File: src/rtl/aau_pkg.sv
// Shared definitions for the AAU byte-assembly unit: word/lane widths and
// the FSM state encoding, which doubles as the {hi_held, lo_held} flag pair.
package aau_pkg;

  localparam int AW = 16;
  localparam int BW = 8;

  typedef enum logic [1:0] {
    EMPTY = 2'b00,
    LOW   = 2'b01,
    HIGH  = 2'b10,
    FULL  = 2'b11
  } state_t;

endpackage

File: src/rtl/aau.sv
// AAU: assembles a 16-bit word from two byte writes, with post-increment,
// consumer handshake and a sticky overflow flag.
module aau #(
  parameter int AW = aau_pkg::AW,
  parameter int BW = aau_pkg::BW
) (
  input  logic          clk,
  input  logic          rst,
  input  logic [BW-1:0] d,
  input  logic          wl,
  input  logic          wh,
  input  logic          ws,
  input  logic          inc,
  input  logic          ack,
  input  logic          clr,
  output logic [AW-1:0] q,
  output logic          vld,
  output logic          err
);

  import aau_pkg::*;

  state_t        state;
  state_t        next_state;
  state_t        after_ack;
  logic [BW-1:0] lo_byte;
  logic [BW-1:0] hi_byte;
  logic          load_lo;
  logic          load_hi;
  logic          set_err;
  logic          is_full;

  assign is_full   = (state == FULL);
  assign after_ack = (ack && is_full) ? EMPTY : state;

  // Writes act on the state as it stands after any ack in the same cycle.
  always_comb begin
    next_state = after_ack;
    load_lo    = 1'b0;
    load_hi    = 1'b0;
    set_err    = 1'b0;
    if (wl) begin
      load_lo    = 1'b1;
      next_state = state_t'({after_ack[1], 1'b1});
    end else if (wh) begin
      load_hi    = 1'b1;
      next_state = state_t'({1'b1, after_ack[0]});
    end else if (ws) begin
      case (after_ack)
        EMPTY: begin
          load_lo    = 1'b1;
          next_state = LOW;
        end
        LOW: begin
          load_hi    = 1'b1;
          next_state = FULL;
        end
        HIGH: begin
          load_lo    = 1'b1;
          next_state = FULL;
        end
        FULL: begin
          set_err    = 1'b1;
          next_state = FULL;
        end
      endcase
    end
  end

  always_ff @(posedge clk or posedge rst) begin
    if (rst) begin
      state <= EMPTY;
    end else if (clr) begin
      state <= EMPTY;
    end else begin
      state <= next_state;
    end
  end

  // Increment first; a byte load later in this block overrides its lane.
  always_ff @(posedge clk or posedge rst) begin
    if (rst) begin
      lo_byte <= '0;
      hi_byte <= '0;
    end else if (clr) begin
      lo_byte <= '0;
      hi_byte <= '0;
    end else begin
      if (inc && is_full) begin
        {hi_byte, lo_byte} <= {hi_byte, lo_byte} + AW'(1);
      end
      if (load_lo) begin
        lo_byte <= d;
      end
      if (load_hi) begin
        hi_byte <= d;
      end
    end
  end

  always_ff @(posedge clk or posedge rst) begin
    if (rst) begin
      err <= 1'b0;
    end else if (clr) begin
      err <= 1'b0;
    end else if (set_err) begin
      err <= 1'b1;
    end
  end

  assign q   = {hi_byte, lo_byte};
  assign vld = (state == FULL);

endmodule

File: config.mk
export PLATFORM = ihp-sg13g2
export DESIGN_NAME = aau
export DESIGN_NICKNAME = d
export VERILOG_FILES = /design/src/rtl/aau_pkg.sv /design/src/rtl/aau.sv
export SDC_FILE = /design/constraint.sdc
export NUM_CORES = 1
export LEC_CHECK = 0
export BUFFER_PORTS_ARGS = -buffer_cell sg13g2_buf_2
export CORE_AREA = 20 20 83 86
export CTS_CLUSTER_SIZE = 4
export DETAILED_ROUTE_END_ITERATION = 7
export DIE_AREA = 0 0 103 106
export PLACE_DENSITY = 0.77
export SETUP_SLACK_MARGIN = 0.1
export SYNTH_ARGS = -nofsm -noshare
export SYNTH_HDL_FRONTEND = slang
export SYNTH_SLANG_ARGS = --single-unit
File: constraint.sdc
create_clock -name clk -period 1.7 [get_ports clk]
set_clock_uncertainty 0.15 [all_clocks]
set_input_delay 0.17 -clock clk [delete_from_list [all_inputs] [get_ports clk]]
set_output_delay 0.17 -clock clk [all_outputs]
set_load 0.03 [all_outputs]
==> results of run 1 <==
-- power groups by stage --
stage	Combinational [mW]	Clock [mW]	Sequential, mW
2_1_floorplan	0.0486	0	0.690
3_3_place_gp	0.124	0	0.669
3_5_place_dp	0.126	0	0.670
4_1_cts	0.128	0.157	0.661
5_1_grt	0.140	0.172	0.663
6_report	0.128	0.152	0.661
-- stage by stage --
stage	setup WS, ps	hold slack [ps]	util (%)	power (mW)
floorplan	302	72.7	-	0.739
global placement	273	134	58.6	0.793
detailed placement	214	131	58.6	0.796
CTS	175	25.2	60.4	0.946
global route	41.9	14.7	60.8	0.975
finish	150	36.8	60.8	0.941
-- final timing paths --
check | slack (ps) | start | cells past startpoint | to
max in group asynchronous | 1000 | rst | 3 | lo_byte[3]
worst min-delay path | 40 | d[0] | 3 | lo_byte[0]
worst max register to register | 150 | state[0] | 5 | hi_byte[3]
min in group asynchronous | 90 | rst | 2 | err
worst min register to register | 150 | err | 2 | err
worst max-delay path | 150 | state[0] | 5 | hi_byte[3]
-- area by class of cell --
| type | instances | share of cell area (%) |
|---|---|---|
| inverters | 4 | 0.949 |
| clock inverters | 1 | 0.237 |
| repair buffers | 42 | 16.4 |
| clock buffers | 5 | 1.98 |
| multi-input cells | 90 | 39.9 |
| flip-flops and latches | 19 | 40.6 |
-- Yosys cell counts, drive strengths merged --
cell type  number  area share [%]
a21o            2             1.3
a21oi          17             8.1
and2            1            0.48
and3            2             1.3
and4            1            0.76
buf             4             1.5
dfrbpq         19              49
inv             4             1.1
nand2           9             3.4
nand3           6             2.9
nand3b          1            0.67
nand4           5             2.9
nor2            9             3.4
nor2b           2            0.96
nor3            5             2.4
nor4            1             1.1
o21ai          13             6.2
xnor2           9             6.9
xor2            7             5.4
-- layer usage --
metal	track usage, %	vias up
Metal3	7.97	16
Metal2	15.5	450
Metal1	-	510
Metal4	0	0
Metal5	0	-
-- sequential cells by signal (all words and copies together) (netlist names) --
name,count
err,1
hi_byte,8
lo_byte,8
state,2
-- cells by family (layout without fill, tap and decap cells) --
group / count (synthesis) / after routing / synth area share, %
compound gates: 32 / 32 / 15.7
xor+xnor: 16 / 16 / 12.2
buf+inv: 8 / 52 / 2.68
flops: 19 / 19 / 49.0
simple gates: 42 / 42 / 20.4
-- critical path, stage by stage (launching register included) --
cell,delay [ps]
sg13g2_dfrbpq_1,240
sg13g2_nand4_1,270
sg13g2_nor3_1,330
sg13g2_nor2b_1,210
sg13g2_xnor2_1,130
sg13g2_a21oi_1,100
-- repair_timing --
item                                   4_1_cts  5_1_grt
endpoints found under the hold margin        3        0
resized for setup                            0        0
hold buffers                                 1        0
setup endpoints to repair                    0        2
setup buffers                                0        2
==> results.md, run 1 <==
Power:
- The static leakage is 102 nW.
- In this run, the combinational gates consume 13.6% of the power.
- Summed over all nets, the switching power comes to 0.194 mW.
- The part of the power in registers is 70.3%.
- Dividing total power by cell area gives a power density of ~410 nW/um2.
- The switching portion of total power is around 21%.
- The internal power is 0.746 mW.
- The clock share of power is between 10% and 20%.
- IR analysis of the VDD net gives a maximum drop of 0.00459 V.

Worst setup path:
- The worst setup path is of the reg -> reg kind.
- The largest fanout of any net on the critical path is 6.
- The worst setup path is launched from a register.
- The required time of the critical path is 1620 ps.
- The nature of the critical path endpoint is a register.
- For the worst setup path, the data arrival time is 1470 ps.

Layout:
- Registers take 931 um2.
- The number of diodes added for antenna fixing is 0.
- The top cell types in the final layout, fill and taps aside, are 39 x sg13g2_buf_2, 19 x sg13g2_dfrbpq_1, 17 x sg13g2_a21oi_1, 13 x sg13g2_o21ai_1.
- The number of inserted filler cells in the final layout is 212.
- Leaving out fill and tap cells, the most frequent cell in the layout is sg13g2_buf_2.
- The area growth from synthesis to layout is 20.9%.
- Once layout is done, the placed cells without fillers occupy about 2300 um2.
- The number of nets at the end of the flow is between 150 and 200.
- The count of non-filler cells in the finished layout is between 150 and 200.
- The area of combinational cells with multiple inputs is 916 um2.
- Cells with a size suffix above 1 make up 24.8% of the layout.

STA:
- The max-fanout violation count is 0.
- The final worst-path cycle share is 91.2%.
- The relative slew slack is 86.8%.
- The number of failing hold endpoints at the final stage is 0.
- The highest clock rate is about 650 MHz.
- Setup repair after global routing could not meet its margin everywhere.
- The transition at the pin with the smallest max-transition slack is between 300 and 400 ps.
- After layout, the minimum clock period comes to 1550 ps.
- The number of setup violations in the final report is 0.
- The final sum of negative setup slack is 0 ps.
- The max-slew violation total from the final report is 0.

Placed design:
- The detailed placer's ending HPWL is 3250 um.
- At the end of routability-driven placement, the weighted congestion stood at between 0.5 and 0.6.
- After detailed placement, the design holds a cell count of around 150.
- The count of buffers added on input and output ports is 33.
- Once placement finished, the instance area stood at 2210 um2.

Logic synthesis:
- The number of nets in the synthesized netlist is 133.
- The count of unique library cells instantiated by Yosys is 19.
- The area of the mapped netlist is approximately 1900 um2.
- The total of flip-flops plus latches after synthesis is 19.
- Sequential elements use 49.0% of the synthesized area.
- Synthesis produced roughly 120 cells.
- Each instance of the synthesized netlist takes up on average 16.2 um2.
- For this run, the number of Yosys warnings is 1.

GRT:
- Global routing consumed, over all layers together, about 5.6% of the routing resources.
- The first global-routing pass estimated about 6500 um of wire.
- Entering global routing, the biggest net connects 9 pins.
- For this run the aggregate overflow at the end of global routing stands at 0.
- The number of global-route vias before repair is slightly below 1000.
- The number of antenna violations at the first check in global routing is 0.

Detailed routing:
- The number of remaining DRC errors is 0.
- The routed design uses between 60 and 70 um of Metal4 wire.
- The final layout contains routed wiring with a total length of 4060 um.
- The detailed router put a total of 2320 um of wire on Metal2.
- Dividing the detail-routed wire length by the instance count gives between 20 and 30 um.
- In this run, the number of DRC markers left after iteration 0 of detailed routing was 75.
- The routed design uses 1680 um of Metal3 wire.
- Summing over every cut layer, the via total after detailed routing is about 1000.
- The number of search-and-repair iterations in the first detailed-routing pass is 4.
- The top layer used by detailed routing is Metal4.
- The remaining antenna violation count is 0.
- The number of vias per cell after detailed routing is 6.06.

Floorplanning:
- Measured along the x axis, the die boundary spans 103 um.
- The starting density of the core is 50.3%.
- The area enclosed by the die boundary is roughly 11000 um2.
- The number of ports placed on the die boundary is 34.
- In this run the standard cell core region covers around 3800 um2.
- The number of tapcells is 0.
- The die outline height is roughly 110 um.
- The floorplan row count is 16.

Run:
- The tool flagged a number of max-cap violations equal to 0.

CTS:
- The sink count of the clock tree is 19.
- The longest clock path from root to sink contains 2 buffers.
- The clock tree synthesis step divided the H-tree into 2 levels.
- Clock-pin slew was measured on the worst setup and hold paths at roughly 60 ps.
- In this run, CTS created clock tree buffers numbering 5.
- The library cell used as clock root buffer is sg13g2_buf_2.
- TritonCTS built the clock tree.
- The later pin in the worst-skew pair is clocked with a latency of 190 ps.

Outcome:
- The run finished with clean final reports.

Worst hold path:
- The min-delay analysis places its worst path in the category in -> reg.
No activity file was read; power rests on OpenSTA's default activity.
==> run 2: changes to the inputs <==
Settings changed: CORE_AREA 20 20 83 86 to default, CORE_MARGIN from default to 20, CORE_UTILIZATION from default to 47, DIE_AREA 0 0 103 106 to default, PLACE_DENSITY 0.77 to 0.78.
Clock period 1.7 ns to 1.27 ns, I/O delays scaled along.
==> run 2 against run 1 <==
  * The flow now finishes with violations (negative setup slack)
  * Setup slack lost 190 ps
  * Cell count grew 18%
  * Power grew 42%
  * Clock power grew 55%
  * Non-clock buffer count grew 27
  * Critical endpoint is now hi_byte[1]
  * First-iteration DRC count grew 47%
  * Via count grew 15%
==> results.md, run 2 (synthesized netlist as in run 1, its figures left out) <==
Outcome:
- The run finished, with violations left.
- The final reports fail on negative setup slack.

Floorplanning:
- The die outline height is 104 um.
- In this run the standard cell core region covers 3830 um2.
- Once the floorplan was initialized, standard cells occupied 49.5% of the core.
- Pin placement for this block handled 34 I/O pins.
- The number of tapcells is 0.
- The die covers 10700 um2.
- The die is about 100 um wide.
- The initialized floorplan defines 16 standard-cell rows.

STA:
- The max-slew violation total from the final report is 0.
- For the pin with the worst max-slew slack, the measured transition is 241 ps.
- The number of failing hold endpoints at the final stage is 0.
- The relative slew slack is roughly 90%.
- Setup repair after global routing could not meet its margin everywhere.
- Once routing completed, OpenROAD measured the worst setup slack at -39.0 ps.
- The highest clock rate is 764 MHz.
- The routed design could run at a clock period as short as 1310 ps.
- After layout, the worst path uses 103% of the clock period.
- The max-fanout violation count was 0.
- The number of setup violations in the final report is 2.

CTS:
- The number of buffers added by the clock tree synthesis step is 5.
- The H-tree depth reported by CTS is 2.
- TritonCTS built the clock tree.
- The clock-pin slew reported for the worst setup and hold paths after clock tree synthesis is 70 ps.
- The sink count of the clock tree is 19.
- For the worst-skew pair, the clock arrives at the later sink with an insertion delay of around 200 ps.
- The clock passes through at most 2 buffers.
- The library cell used as clock root buffer is sg13g2_buf_2.

Worst setup path:
- The kind of cell with the highest combined delay along the critical path is simple AND/OR/NAND/NOR gates.
- Walking the worst path, the cells encountered are nand4_1 > buf_1 > nor3_1 > buf_2 > and3_1 > xnor2_1 > a21oi_1.
- The largest single stage delay on the critical path is roughly 200 ps.
- The sort of element at the start of the critical path is a register.
- STA classifies the critical path endpoint as a register.
- The largest fanout of any net on the critical path is 4.
- The worst path arrival time is roughly 1300 ps.
- The number of buffers and inverters on the critical path is 2.
- The critical path is of the reg -> reg type.
- STA puts the critical path data required time at 1210 ps.
- The cell with the largest stage delay on the worst path is sg13g2_dfrbpq_1.

Layout:
- The area of combinational cells with multiple inputs is between 900 and 1000 um2.
- With fillers left out, the area of the finished cells amounts to about 2600 um2.
- The number of diodes added for antenna fixing is 0.
- Across the whole layout, storage elements account for 942 um2.
- The share of cells above drive strength 1 is 33.7%.
- The largest registers in the layout are hi_byte (8), lo_byte (8), state (2).
- Measured on the finished design, the core utilization comes to 69.0%.
- The number of nets at the end of the flow is 205.
- The layout overhead on the synthesized area is 39.3%.
- Counting the fill cells in the layout gives 196.
- The most common library cell in the layout ignoring fill and taps is sg13g2_buf_2.
- In the layout the commonest cells are 48 x sg13g2_buf_2, 18 x sg13g2_buf_1, 16 x sg13g2_a21oi_1, 13 x sg13g2_o21ai_1, 13 x sg13g2_dfrbpq_1.

Power:
- The analysis attributes to cell leakage a power of 88.8 nW.
- The total power density per cell area is 504 nW/um2.
- The worst-case vdd ir drop is 0.00484 V.

Detailed routing:
- The detailed router finished its first iteration with 110 violations.
- The remaining antenna violation count is 0.
- The routed design has roughly 4800 um of wire.
- The average routed wire per standard cell is 25.5 um.
- The first TritonRoute pass finished after 4 iterations.
- The via count is 1127.
- In the routed design, unresolved DRC markers number 0.
- After detailed routing, the number of vias per cell comes to 5.93.

GRT:
- Global routing used 0% of the available Metal4 tracks.
- Global routing used 8.38% of the available Metal3 tracks.
- The number of global-route vias before repair is 1120.
- The overall fraction of global-route tracks in use is 6.34%.
- The number of antenna violations at the first check in global routing came to 0.
- The total global routing overflow is 0.
- The Metal2 routing resource usage after global routing is 18.4%.
- The most congested layer reported by global routing is Metal2.
- The largest net degree at the start of global routing is 9.
- The first global-routing pass estimated 7160 um of wire.

Run:
- The max capacitance violation total is 0.

Placed design:
- The last weighted congestion value of the routability-driven placer is between 0.5 and 0.6.
- The HPWL after detailed placement is about 3600 um.
- Once placement finished, the instance area stood at 2320 um2.
- Prior to clock tree synthesis, the placed netlist has a worst setup slack of -2.98 ps.
- During placement, the flow inserted port buffers numbering 33.

Worst hold path:
- The type of the tightest min-delay check is in -> reg.
==> run 2: area by class of cell <==
class                      count  area share (%)
multi-input combinational     90            35.8
sequential                    19            35.6
timing repair buffer          69            25.3
clock buffer                   7            2.26
inverter                       4           0.824
clock inverter                 1           0.206
==> run 2: final timing paths <==
path	startpoint	end	slack (ps)	cells past startpoint
worst min register to register	err	err	160	2
worst min-delay path	ack	err	20	4
min in group asynchronous	rst	err	40	2
worst max register to register	state[1]	hi_byte[1]	-40	7
max in group asynchronous	rst	lo_byte[7]	610	3
worst max-delay path	state[1]	hi_byte[1]	-40	7
==> run 2: metal layers <==
layer   vias up  routed length [um]
Metal2      520                2830
Metal3       40                1800
Metal5        -                   0
Metal4        0                 209
Metal1      567                   -
==> run 2: worst reg2reg max path, stage by stage (launching register included) <==
cell and delay (ps):
sg13g2_dfrbpq_1 200, sg13g2_nand4_1 170, sg13g2_buf_1 110, sg13g2_nor3_1 90
sg13g2_buf_2 120, sg13g2_and3_1 150, sg13g2_xnor2_1 130, sg13g2_a21oi_1 90
==> run 2: per-stage QoR <==
step,total power [mW],TNS (ps),hold slack [ps],cells
3_3_place_gp,1.08,0,130,164
5_1_grt,1.38,-557,22.9,190
4_1_cts,1.33,0,13.8,187
6_report,1.33,-43.8,17.6,190
2_1_floorplan,0.993,-82.4,29.7,117
3_5_place_dp,1.08,-2.98,135,164
==> run 2: repair_timing <==
action,CTS,global route
cloned,0,0
pin swaps,11,13
setup buffers,7,2
gates resized for setup,7,11
endpoints found under the hold margin,10,1
setup endpoints to repair,12,17
hold buffers,8,1
==> run 2: where the power goes <==
part	switching (mW)	internal, mW	total [mW]
clock network	0.138	0.0982	0.236
registers	0.0186	0.856	0.875
logic	0.130	0.0927	0.222
total	0.286	1.05	1.33
